==> src/rtl/if_stage.sv <==
// Instruction fetch stage: holds the PC, issues one outstanding request at a
// time to instruction memory, and feeds the IF/ID register read by the decoder.
//
// Handshake: imem_req/imem_gnt is valid/ready. A request transfers in a cycle
// where both are high. The response arrives as a single imem_rvalid pulse no
// earlier than the cycle after the grant. The IF/ID side is valid/stall: decode
// takes the entry in any cycle with id_valid && !stall.
module if_stage #(
    parameter int              XLEN     = 64,
    parameter logic [XLEN-1:0] RESET_PC = '0
) (
    input  logic            clk,
    input  logic            rst,
    input  logic            stall,
    input  logic            redirect,
    input  logic [XLEN-1:0] redirect_pc,
    output logic            imem_req,
    output logic [XLEN-1:0] imem_addr,
    input  logic            imem_gnt,
    input  logic            imem_rvalid,
    input  logic [31:0]     imem_rdata,
    output logic            id_valid,
    output logic [XLEN-1:0] id_pc,
    output logic [31:0]     id_instr,
    output logic [6:0]      id_opcode,
    output logic [1:0]      dbg_state    // 0 REQ, 1 WAIT, 2 HOLD, 3 DROP
);

    localparam logic [31:0] NOP = 32'h0000_0013;

    typedef enum logic [1:0] {
        S_REQ  = 2'd0,   // presenting a request
        S_WAIT = 2'd1,   // granted, waiting for the response
        S_HOLD = 2'd2,   // response parked in the skid buffer behind a stall
        S_DROP = 2'd3    // waiting for a response that a redirect made stale
    } state_t;

    state_t          state, state_next;
    logic [XLEN-1:0] pc, pc_next, pc_inc;
    logic [XLEN-1:0] skid_pc, skid_pc_next;
    logic [31:0]     skid_instr, skid_instr_next;
    logic            id_valid_next;
    logic [XLEN-1:0] id_pc_next;
    logic [31:0]     id_instr_next;

    assign imem_req  = (state == S_REQ) && !rst;
    assign imem_addr = pc;
    assign id_opcode = id_instr[6:0];
    assign dbg_state = state;
    assign pc_inc    = pc + XLEN'(4);

    // State, PC, skid buffer and IF/ID register.
    always_ff @(posedge clk) begin
        if (rst) begin
            state      <= S_REQ;
            pc         <= RESET_PC;
            skid_pc    <= '0;
            skid_instr <= NOP;
            id_valid   <= 1'b0;
            id_pc      <= '0;
            id_instr   <= NOP;
        end else begin
            state      <= state_next;
            pc         <= pc_next;
            skid_pc    <= skid_pc_next;
            skid_instr <= skid_instr_next;
            id_valid   <= id_valid_next;
            id_pc      <= id_pc_next;
            id_instr   <= id_instr_next;
        end
    end

    // Next-state logic; a redirect overrides stall and any arriving data.
    always_comb begin
        state_next      = state;
        pc_next         = pc;
        skid_pc_next    = skid_pc;
        skid_instr_next = skid_instr;
        id_valid_next   = id_valid;
        id_pc_next      = id_pc;
        id_instr_next   = id_instr;

        if (redirect) begin
            pc_next       = {redirect_pc[XLEN-1:2], 2'b00};
            id_valid_next = 1'b0;
            case (state)
                S_REQ:   if (imem_gnt) state_next = S_DROP;
                S_WAIT:  state_next = imem_rvalid ? S_REQ : S_DROP;
                S_HOLD:  state_next = S_REQ;
                S_DROP:  if (imem_rvalid) state_next = S_REQ;
                default: state_next = S_REQ;
            endcase
        end else begin
            // Decode takes the current entry; a load below may refill it.
            if (id_valid && !stall) id_valid_next = 1'b0;
            case (state)
                S_REQ: begin
                    if (imem_gnt) state_next = S_WAIT;
                end
                S_WAIT: begin
                    if (imem_rvalid) begin
                        pc_next = pc_inc;
                        if (!id_valid || !stall) begin
                            id_valid_next = 1'b1;
                            id_pc_next    = pc;
                            id_instr_next = imem_rdata;
                            state_next    = S_REQ;
                        end else begin
                            skid_pc_next    = pc;
                            skid_instr_next = imem_rdata;
                            state_next      = S_HOLD;
                        end
                    end
                end
                S_HOLD: begin
                    if (!stall) begin
                        id_valid_next = 1'b1;
                        id_pc_next    = skid_pc;
                        id_instr_next = skid_instr;
                        state_next    = S_REQ;
                    end
                end
                S_DROP: begin
                    if (imem_rvalid) state_next = S_REQ;
                end
                default: state_next = S_REQ;
            endcase
        end
    end

endmodule

==> config.mk <==
export PLATFORM = asap7
export DESIGN_NAME = if_stage
export DESIGN_NICKNAME = d
export VERILOG_FILES = /design/src/rtl/if_stage.sv
export SDC_FILE = /design/constraint.sdc
export NUM_CORES = 1
export LEC_CHECK = 0
export ABC_AREA = 1
export BUFFER_PORTS_ARGS = -buffer_cell BUFx2_ASAP7_75t_R
export CAP_MARGIN = 20
export CORE_MARGIN = 2
export CORE_UTILIZATION = 55
export CORNER = TC
export DETAILED_ROUTE_END_ITERATION = 7
export PLACE_DENSITY = 0.79
export SETUP_SLACK_MARGIN = 10.0
export SLEW_MARGIN = 30
export SYNTH_ARGS = -nofsm -noshare
export SYNTH_HDL_FRONTEND = slang
export SYNTH_SLANG_ARGS = --single-unit
==> constraint.sdc <==
# times in ps, capacitances in fF
create_clock -name clk -period 409 [get_ports clk]
set_input_delay 40.9 -clock clk [delete_from_list [all_inputs] [get_ports clk]]
set_output_delay 40.9 -clock clk [all_outputs]
set_load 2 [all_outputs]
==> Word level (Yosys, flattened, before mapping) <==
Index checks and enable logic that the tools add are counted.
{ "totals": {"rom_bits": 0, "word_cells": 62, "ramBits": 0, "latch_bits": 0, "n_memories": 0, "output_inout_bits": 171, "inputBits": 102, "register_bits": 259} }
{ "classes": {"n_eq_ne": 9, "muxes": 26, "shift": 0, "bitwise": 2, "n_reduce_logical": 16, "div_mod_pow": 0, "order_cmp": 0, "multipliers": 0, "addsub": 1} }
{ "op_table": {"columns": ["operator", "n"], "rows": [
  ["2-to-1 mux 64 bit", 6],
  ["case mux 64 bit (2 select lines)", 1],
  ["2-to-1 mux 32 bit", 3],
  ["adder 64 x 3 -> 64 bit (second input constant)", 1],
  ["case mux 32 bit (2 select lines)", 1],
  ["2-to-1 mux 2 bit", 8],
  ["case mux 2 bit (4 select lines)", 2],
  ["!= test 2 bit (second input constant)", 4],
  ["!= test 3 bit (second input constant)", 2],
  ["nonzero test 2 bit", 3],
  ["AND reduction 5 bit", 1],
  ["equality test 2 bit (second input constant)", 2],
  ["2-to-1 mux 1 bit", 4],
  ["AND reduction 2 bit", 2],
  ["AND reduction 4 bit", 1],
  ["zero test 1 bit", 3],
  ["AND reduction 3 bit", 1],
  ["equality test 2 x 1 -> 1 bit (second input constant)", 1],
  ["logical AND 1 bit", 2],
  ["zero test 2 bit", 1],
  ["NOT 1 bit", 2],
  ["case mux 1 bit (2 select lines)", 1],
  ["OR reduction 2 bit", 1],
  ["logical OR 1 bit", 1]
]} }

==> Logic depth before layout (Yosys ltp) <==
Gate-level depths: netlist of the first run.
{ "depth": {"ltp_word": 6, "ltp_mapped": 10, "mapped_depth_nobuf": 9} }

==> Least setup slack after synthesis of the first run <==
OpenSTA, ideal clock, no wires.
{ "synth_timing": {"path_type": "register to register", "startpoint": "register pc[6] (netlist: imem_addr[6])", "endpoint": "register pc[34] (netlist: imem_addr[34])", "required_time_ps": 391.0, "stages_incl_launch_ff": 9, "setup_ps": 18.0, "n_path_buf": 0, "arrival_ps": 273.5, "period_less_slack_ps": 291.5, "setup_slack_ps": 117.5, "path_cell_list": "DFFHQNx1 -> NOR2x1 -> NAND2x1 -> NOR2x2 -> NAND2x1 -> NOR2x1 -> XOR2x2 -> NOR2x1 -> OA21x2"} }
{ "synth_via": {"elab_chain_len": 4} }
{ "synth_rtl": {"columns": ["item", "line", "rtl"], "rows": [
  ["start: declaration", "39", "logic [XLEN-1:0] pc, pc_next, pc_inc;"],
  ["start signal: assignment", "64", "pc <= pc_next;"],
  ["adder 64 x 3 -> 64 bit", "50", "assign pc_inc = pc + XLEN'(4);"],
  ["2-to-1 mux 64 bit", "101", "if (imem_rvalid) begin"],
  ["2-to-1 mux 64 bit", "96", "case (state)"],
  ["2-to-1 mux 64 bit", "83", "if (redirect) begin"]
]} }
Every way passes these cells. The select of a mux whose other input is x is not followed.
A chain may end at the register's enable or synchronous reset.

==> Worst setup path in the final report of the first run <==
{ "layout_timing": {"startpoint": "register state[0] (netlist: dbg_state[0])", "endpoint": "register id_pc[36]"} }
{ "layout_via": {"elab_chain_len": 3, "elab_cells_between_ends": 8, "cone_classes": "5 x eq/ne; 1 x mux; 2 x reduce/logical"} }
{ "layout_rtl": {"columns": ["item", "line", "rtl"], "rows": [
  ["start: declaration", "38", "state_t state, state_next;"],
  ["start signal: assignment", "63", "state <= state_next;"],
  ["equality test 2 x 1 -> 1 bit / equality test 2 bit (equally long branches)", "96", null],
  ["!= test 2 bit (no source line) / nonzero test 2 bit (equally long branches)", null, null],
  ["AND reduction 5 bit (no source line)", null, null],
  ["end signal: assignment", "68", "id_pc <= id_pc_next;"],
  ["end: declaration", "23", "output logic [XLEN-1:0] id_pc,"]
]} }
Parallel ways exist; a longest one is shown, timed or not.

==> flow_metrics.tcl, run 1 <==
set metrics [dict create \
    run_status "finished clean" \
    startpoint "dbg_state[0]" \
    cellPowerDensity_mw_per_mm2 7959 \
    die_w_um 23.26 \
    fillerInstances 1807 \
    synth.area.top_cells "DFFHQNx1 (36%), OA21x2 (11%), NOR2x1 (10%)" \
    r2r-end "id_pc[36]" \
    endpoint "id_pc[36]" \
    via_count 16429 \
    critPathSlowestCell "DFFHQNx1" \
    synth_compound_area_share_pct 32.40 \
    cts-resized-gates 0 \
    post-place-ws_ps 61.99 \
    clk_pin_slew_worst_paths_ps 16 \
    r2r_slack_ps 49 \
    core_um2 362.3 \
    clk_path_buf_depth 3 \
    critPathLaunchType "register" \
    nNetsFinal 2248 \
    drt_iter0_markers 222 \
    cts_tree "built" \
    grt.total_usage_pct 11.13 \
    synth_top_area_share_pct 36.17 \
    grt_pass1_wl_um 7932 \
    finalCriticalPeriod_ps 359.7 \
    wire_per_inst_um 2.259 \
    post-dp-hpwl_um 3766 \
    synth.avg_cell_area_um2 0.1207 \
    ios 273 \
    port_buffers 266 \
    rsz0062_at_grt "no" \
    ys_seq_area_share_pct 36.17 \
    first_pass_iters 4 \
    area_growth_pct 20.26 \
    synth_xor_area_share_pct 0.3931 \
    die_h_um 23.26 \
    finalHoldViolCount 0 \
    globalRouteOverflowTotal 0 \
    ys_types 32 \
    floorplan.initialDensity_pct 56.30 \
    r2r_start "dbg_state[0]" \
    min_from "redirect_pc[36]" \
    p_total_w 0.001952 \
    vias_per_cell 7.131 \
    yosys.area_share.simple_pct 21.09 \
    max_slew.worst_pin.slew_ps 207.4 \
    h-tree-depth 1 \
    ys_warn_count 1 \
    max-slew-margin-rel_pct 35.20 \
    syn_inst 1690 \
    fmax_ghz 2.780 \
    crit_type "reg2reg" \
    synth.most_common_cell "DFFHQNx1" \
    insertion_delay_ps 106 \
    rows 70 \
    drc 0 \
    grt_max_degree 66 \
    power.leakage_nw 215.3 \
    min_path_type "in2reg" \
    grt_pass1_vias 15054 \
    crit_fanout 47 \
    multi_input_area_um2 109.9 \
    setup-violations-final 0 \
    skew_ps 8.691 \
    drt.antenna.violating_nets 0 \
    ff2ff_path_depth 8 \
    fin_util_pct 67.71 \
    synth-adder-area-share_pct 0 \
    gp_congestion 0.6289 \
    period_share_pct 87.94 \
    ff_latch_area_um2 73.77 \
    finalMaxSlewViolations 0 \
    design.die.area_um2 540.9 \
    synthFlopType "DFFHQNx1" \
    synth_top_cell_by_area "DFFHQNx1" \
    cp.required_ps 498 \
    maxCapViolations 0 \
    drt-total-wl_um 5205 \
    crit_chain "INVx5 > NOR2x2 > INVx5 > OAI21x1 > NAND2x2 > BUFx6f > OA21x2 > OA21x2" \
    fin_tns_setup_ps 0 \
    drive_above_1_share_pct 40.99 \
    synth_seq_cells 253 \
    cts_root_buffer "BUFx4" \
    arrival_ps 448 \
    vdd_ir_drop_max_uv 2550 \
    syn_area_um2 204.0 \
    synth_commonest_cells "DFFHQNx1 (253), NOR2x1 (238), OA21x2 (210)" \
    antenna_cells 0 \
    clock-sinks 253 \
    synth-async-reset-ratio_pct 0 \
    end_kind "register" \
    setup_ws_ps 49.33 \
    synth_comb_area_leader "compound AO/OA/AOI/OAI gates" \
    crit_path_max_incr_delay_ps 84 \
    cts_buffers 31 \
    hold-worst-slack_ps 8.816 \
]
[logic make-up after synthesis]
kind of cell | Yosys count
flops | 253
compound gates | 626
buf+inv | 324
other cells | 1
xor+xnor | 5
simple gates | 481
[report_power, final]
part	internal [W]	switching, W	leakage [nW]
clock network	0.000313	0.000259	9.17
logic	0.000239	0.000273	150
registers	0.000831	0.0000365	56.1
total	0.00138	0.000569	215
[sequential cells by signal (all words and copies together), names as in the netlist]
name / flops
dbg_state: 2
id_valid: 1
skid_instr: 32
imem_addr: 62
skid_pc: 62
id_instr: 32
id_pc: 62
[metrics by stage]
| step | cell area, um2 | cells |
|---|---|---|
| floorplan | 204.1 | 1693 |
| global placement | 218.9 | 1988 |
| detailed placement | 218.9 | 1988 |
| CTS | 243.9 | 2285 |
| global route | 245.3 | 2304 |
| finish | 245.3 | 2304 |
[cells in the final DEF, fill, tap and decap left out, drive strengths merged]
| cell | n |
|---|---|
| BUF | 609 |
| DFFHQN | 253 |
| NOR2 | 241 |
| OA21 | 210 |
| INV | 186 |
| AO21 | 182 |
| NAND2 | 176 |
| AOI21 | 134 |
| AOI22 | 40 |
| OA211 | 30 |
| AND3 | 25 |
| OR3 | 16 |
| AND2 | 15 |
| OAI21 | 15 |
| AO22 | 12 |
| NAND3 | 6 |
| XOR2 | 5 |
| TIELO | 4 |
| AO221 | 2 |
| AND4 | 1 |
| OAI22 | 1 |
| NOR3 | 1 |
[worst min path at each step]
stage / endpoint / slack [ps] / depth (start not counted)
final: imem_addr[36] / 9 / 6
after global routing: imem_addr[45] / 2 / 6
after CTS: skid_instr[16] / 0.03 / 4
after detailed placement: skid_pc[61] / 55 / 1
after global placement: skid_pc[56] / 55 / 1
after floorplan: imem_addr[27] / 49 / 2
[cell type report]
type	instances	area share, %
timing repair buffer	559	17.07
clock inverter	1	0.02972
tap	140	1.664
inverter	185	3.417
clock buffer	50	2.865
sequential	253	30.07
tie	4	0.07132
multi-input combinational	1112	44.81
[worst max-delay path: cells and delay by family (launching register included)]
family	cells	cell delay, ps
DFF	1	84
AOI/OAI and AO/OA	3	85
buffers and inverters	3	82
and+or+nand+nor	2	55
[what timing repair did]
item | in CTS | in global routing
setup buffers | 0 | 0
endpoints found under the hold margin | 131 | 19
hold buffers | 246 | 19
[metal layers]
layer | wire, um | up-vias | share of wire, % | GRT usage [%]
M6 | 0 | 0 | 0 | 0
M3 | 2403 | 1044 | 46 | 21.92
M1 | - | 6432 | - | -
M7 | 0 | - | 0 | 0
M4 | 573 | 193 | 11 | 3.375
M5 | 256 | 0 | 4.9 | 3.190
M2 | 1972 | 8760 | 38 | 25.65
No activity file was read; power rests on OpenSTA's default activity.
==> run 2, diff against run 1 <==
- CORE_ASPECT_RATIO: unset -> 1.1
==> run 2 against run 1 <==
Core utilization is 0.66 points lower. Clock-buffer cell count shrank 1. Flip-flop and latch count unchanged. Clock power is 0.7% lower. Largest power group unchanged. Design area about the same. Sequential power is essentially flat. Highest routed layer unchanged. Global-route usage is 0.22 points lower. Critical endpoint is now skid_pc[34]. First-iteration DRC count up 35%. Sequential share of layout area barely moved. Critical path type unchanged. Via count decreased by 0.22%.
==> flow_metrics.tcl, run 2 (same netlist as run 1, synthesis figures left out) <==
set metrics [dict create \
    clk_path_buf_depth 3 \
    max-slew-margin-rel_pct 31.68 \
    wire_per_inst_um 2.256 \
    die_w_um 22.36 \
    run_status "finished clean" \
    cts_buffers 30 \
    design.die.area_um2 541.1 \
    mostFrequentLayoutCells "BUFx2 (538), DFFHQNx1 (253), NOR2x1 (238)" \
    grt_pass1_wl_um 7893 \
    drt-total-wl_um 5201 \
    r2r_start "dbg_state[0]" \
    setup-violations-final 0 \
    p_seq_share_pct 44.5 \
    arrival_ps 453 \
    startpoint "dbg_state[0]" \
    crit_type "reg2reg" \
    drive_above_1_share_pct 40.80 \
    antenna_cells 0 \
    hold_buffers 236 \
    cellPowerDensity_mw_per_mm2 7949 \
    skew_ps 8.107 \
    end_kind "register" \
    fin_tns_setup_ps 0 \
    vdd_ir_drop_max_uv 3339 \
    cp.required_ps 492 \
    ios 273 \
    final_common_cell "BUFx2" \
    floorplan.initialDensity_pct 55.77 \
    vias_per_cell 7.112 \
    grt.total_usage_pct 10.90 \
    p_switching_w 0.0005701 \
    gp_congestion 0.6340 \
    min_path_type "in2reg" \
    first_pass_iters 4 \
    grt_max_degree 71 \
    min_from "imem_rdata[26]" \
    finalMaxSlewViolations 0 \
    finalHoldViolCount 0 \
    cts_setup_buffers 0 \
    drt_iter0_markers 299 \
    fillerInstances 1819 \
    cts_root_buffer "BUFx4" \
    fmax_ghz 2.701 \
    via_count 16393 \
    insertion_delay_ps 104 \
    rsz0062_at_grt "no" \
    port_buffers 266 \
    grt_pass1_vias 15023 \
    finalCriticalPeriod_ps 370.3 \
    maxCapViolations 0 \
    h-tree-depth 1 \
    nNetsFinal 2241 \
    period_share_pct 90.53 \
    globalRouteOverflowTotal 0 \
    internal-power_w 0.001379 \
    core_um2 365.8 \
    drt.antenna.violating_nets 0 \
    cts_tree "built" \
    power.leakage_nw 214.8 \
    rows 74 \
    swShare_pct 29.25 \
    area_growth_pct 20.21 \
    clock-sinks 253 \
    hold-worst-slack_ps 5.717 \
    comb_power_share_pct 26.4 \
    drc 0 \
    crit_fanout 65 \
    clk_pin_slew_worst_paths_ps 17 \
    cts-resized-gates 0 \
    critPathLaunchType "register" \
    post-dp-hpwl_um 3701 \
    pwr-share-clk_pct 29.2 \
    die_h_um 24.20 \
    max_slew.worst_pin.slew_ps 218.6 \
]
## run 2: final cells by class
| cell class | instances | area, um2 | share of cell area, % |
|---|---|---|---|
| multi-input cells | 1112 | 109.9 | 44.82 |
| tie cells | 4 | 0.1750 | 0.07135 |
| inverters | 185 | 8.384 | 3.419 |
| clock buffers | 49 | 6.955 | 2.836 |
| well taps | 148 | 4.316 | 1.760 |
| clock inverters | 1 | 0.07290 | 0.02973 |
| repair buffers | 553 | 41.63 | 16.97 |
| flip-flops and latches | 253 | 73.77 | 30.09 |
## run 2: worst paths after layout
check	end	slack (ps)	cells past startpoint
max	skid_pc[34]	39	6
min	skid_instr[26]	6	4
max reg2reg	skid_pc[34]	39	6
min reg2reg	skid_pc[62]	55	1
## run 2: power by group through the flow
| stage | sequential [W] | combinational, W | clock (W) |
|---|---|---|---|
| final | 0.000867 | 0.000514 | 0.000568 |
| after global routing | 0.000869 | 0.000538 | 0.000597 |
| after CTS | 0.000867 | 0.000507 | 0.000570 |
| after detailed placement | 0.000891 | 0.000463 | 0 |
| after global placement | 0.000891 | 0.000459 | 0 |
| after floorplan | 0.000880 | 0.000381 | 0 |
## run 2: stage by stage
stage	setup WS [ps]	utilization, %	instance area (um2)	total power [W]	instances
finish	38.73	67.05	245.2	0.001949	2305
global route	34.77	67.05	245.2	0.002004	2305
CTS	53.41	66.51	243.3	0.001944	2278
detailed placement	55.22	59.88	219.0	0.001354	1992
global placement	62.11	59.88	219.0	0.001350	1992
floorplan	117.5	-	204.1	0.001261	1693
## run 2: worst max-delay path, stage by stage, from the launching register on
cell and delay (ps):
DFFHQNx1 86, NOR2x1 47, AND2x2 34, AND3x2 21
BUFx3 61, AO21x1 51, AOI21x1 15
## run 2: per-layer routing
layer / track usage, % / vias to the layer above / routed length (um)
M1: - / 6418 / -
M2: 25.21 / 8743 / 1959
M3: 21.99 / 1069 / 2473
M4: 3.081 / 163 / 571
M5: 2.620 / 0 / 196
M6: 0 / 0 / 0
M7: 0 / - / 0
==> run 3, diff against run 2 <==
- ABC_AREA: 1 -> unset
- PLACE_DENSITY: 0.79 -> 0.8
==> run 3 against run 2 <==
Critical path depth stayed put. Via count shrank 2.6%. Area after synthesis fell by 7.8%. Sequential share of layout area is 2.3 points higher. Core utilization increased by 0.78 points. Die area shrank 6.4%. Critical path type unchanged. Largest power group unchanged.
==> flow_metrics.tcl, run 3 <==
set metrics [dict create \
    run_status "finished clean" \
    core_um2 336.4 \
    rsz0062_at_grt "no" \
    synth.avg_cell_area_um2 0.1300 \
    synth_commonest_cells "DFFHQNx1 (253), OA211x2 (198), INVx1 (168)" \
    max-slew-margin-rel_pct 24.85 \
    end_kind "register" \
    wirelength_m2_um 1765 \
    die_h_um 23.40 \
    first_pass_iters 4 \
    h-tree-depth 1 \
    insertion_delay_ps 103 \
    nNetsFinal 1946 \
    setup-violations-final 0 \
    grt_pass1_wl_um 7819 \
    clock-sinks 253 \
    ff2ff_path_depth 6 \
    drive_above_1_share_pct 46.25 \
    crit_top_cell "OR3x1" \
    fillerInstances 1547 \
    cellPowerDensity_mw_per_mm2 7406 \
    drt_iter0_markers 392 \
    rows 71 \
    grt_max_degree 148 \
    fin_area_um2 228.2 \
    skew_ps 6.946 \
    fmax_ghz 2.617 \
    min_path_type "in2reg" \
    r2r-end "imem_addr[44]" \
    clk_pin_slew_worst_paths_ps 16 \
    port_buffers 266 \
    cp.required_ps 503 \
    post-dp-hpwl_um 3258 \
    cp_num_buf_inv 0 \
    cts_buffers 30 \
    grt_pass1_vias 14350 \
    fin_tns_setup_ps 0 \
    drt-total-wl_um 5165 \
    min_from "imem_rdata[31]" \
    whs_endpoint "id_instr[31]" \
    maxCapViolations 0 \
    mostFrequentLayoutCells "BUFx2 (481), DFFHQNx1 (252), OA211x2 (198)" \
    r2r_start "imem_addr[18]" \
    finalMaxSlewViolations 0 \
    wl_m4_um 705 \
    finalCriticalPeriod_ps 382.2 \
    vias_per_cell 7.949 \
    wire_per_inst_um 2.572 \
    r2r_slack_ps 27 \
    vdd_ir_drop_max_uv 2582 \
    dpl_cell_area_um2 204.4 \
    cp_top_family "simple AND/OR/NAND/NOR gates" \
    via_count 15961 \
    synth.area.top_cells "DFFHQNx1 (39%), OA211x2 (12%), AOI211x1 (8.6%)" \
    max_slew.worst_pin.slew_ps 240.5 \
    synth.most_common_cell "DFFHQNx1" \
    ys_seq_area_share_pct 39.21 \
    crit_fanout 10 \
    ys_warn_count 1 \
    ys_types 32 \
    syn_area_um2 188.2 \
    synth_top_area_share_pct 39.21 \
    power.leakage_nw 207.1 \
    floorplan.initialDensity_pct 55.93 \
    hold_depth 5 \
    syn_inst 1447 \
    antenna_cells 0 \
    period_share_pct 93.44 \
    grt.total_usage_pct 11.55 \
    finalHoldViolCount 0 \
    design.die.area_um2 506.2 \
    die_w_um 21.64 \
    wl_m3_um 2503 \
    synth_top_cell_by_area "DFFHQNx1" \
    final_common_cell "BUFx2" \
    cts_tree "built" \
    cts_root_buffer "BUFx4" \
    area_growth_pct 21.27 \
    crit_type "reg2reg" \
    ios 273 \
    drc 0 \
    critPathLaunchType "register" \
    globalRouteOverflowTotal 0 \
    p_total_w 0.001690 \
    critPathSlowestCell "DFFHQNx1" \
    crit_chain "OR5x1 > OR3x1 > OR3x1 > OR3x1 > OA211x2 > AO21x1" \
    clk_path_buf_depth 3 \
    synth_seq_cells 253 \
    drt.antenna.violating_nets 0 \
    crit_path_max_incr_delay_ps 74 \
    arrival_ps 476 \
    synth-async-reset-ratio_pct 0 \
    synthFlopType "DFFHQNx1" \
    gp_congestion 0.5911 \
]
## run 3: cell types whose count changed in the layout (fill, tap and decap cells not counted), sizes merged, moves of 21 or more
cell    before  now
AOI211       0   92
NOR2       241   25
XNOR2        0   22
AOI21      134    8
OA211       30  198
OR2          0   23
BUF        602  562
OA21       210   22
AO21       182  102
OR4          0   55
OR3         16   53
AOI22       40    1
NAND2      176  155
## run 3: layout make-up
| type | instances | area [um2] | share of cell area, % |
|---|---|---|---|
| clock inverters | 2 | 0.1458 | 0.06389 |
| clock buffers | 52 | 7.392 | 3.239 |
| inverters | 168 | 7.407 | 3.246 |
| well taps | 142 | 4.141 | 1.815 |
| flip-flops and latches | 253 | 73.79 | 32.34 |
| tie cells | 4 | 0.1750 | 0.07667 |
| multi-input cells | 877 | 96.10 | 42.11 |
| repair buffers | 510 | 39.05 | 17.11 |
## run 3: repair_timing
item	4_1_cts	5_1_grt
endpoints found under the hold margin	155	17
resized for setup	0	0
hold buffers	194	17
setup buffers	0	0
## run 3: routing by layer
| metal | vias up | track usage (%) |
|---|---|---|
| M1 | 5887 | - |
| M2 | 8575 | 26.49 |
| M3 | 1303 | 23.17 |
| M4 | 192 | 3.858 |
| M5 | 2 | 2.729 |
| M6 | 2 | 0 |
| M7 | - | 0 |
## run 3: per-stage QoR
step	hold WS (ps)	setup slack, ps	std cells	utilization [%]
2_1_floorplan	48.20	50.78	1450	-
3_5_place_dp	57.79	44.69	1741	60.75
5_1_grt	0.06464	27.31	2008	67.83
6_report	5.500	26.81	2008	67.83
4_1_cts	0.1121	38.08	1989	67.20
3_3_place_gp	58.10	43.99	1741	60.75
## run 3: worst max path at each step
stage               slack, ps  depth (start not counted)          start             to
floorplan                  51                          7   imem_addr[2]  imem_addr[55]
global placement           44                          6  imem_addr[18]  imem_addr[57]
detailed placement         45                          7   imem_addr[3]  imem_addr[40]
CTS                        38                          6  imem_addr[18]  imem_addr[44]
global route               27                          6   dbg_state[1]    skid_pc[40]
finish                     27                          6  imem_addr[18]  imem_addr[44]
## run 3: report_power, final
part | internal, W | leakage, nW | switching, W
registers | 0.000777 | 56.1 | 0.0000312
clock network | 0.000326 | 9.65 | 0.000268
logic | 0.000140 | 141 | 0.000148
## run 3: kinds of logic (layout without fill, tap and decap cells)
| family | count (synthesis) | count (layout) | synth area share, % |
|---|---|---|---|
| xor+xnor | 22 | 22 | 1.891 |
| compound gates | 472 | 472 | 30.57 |
| other cells | 1 | 4 | 0.02325 |
| buf+inv | 316 | 732 | 9.709 |
| flops | 253 | 253 | 39.21 |
| simple gates | 383 | 383 | 18.60 |
## run 3: worst min-delay path: stages
cell	delay, ps
BUFx2	16
BUFx2	20
NAND2x1	11
OA211x2	23
AOI211x1	9
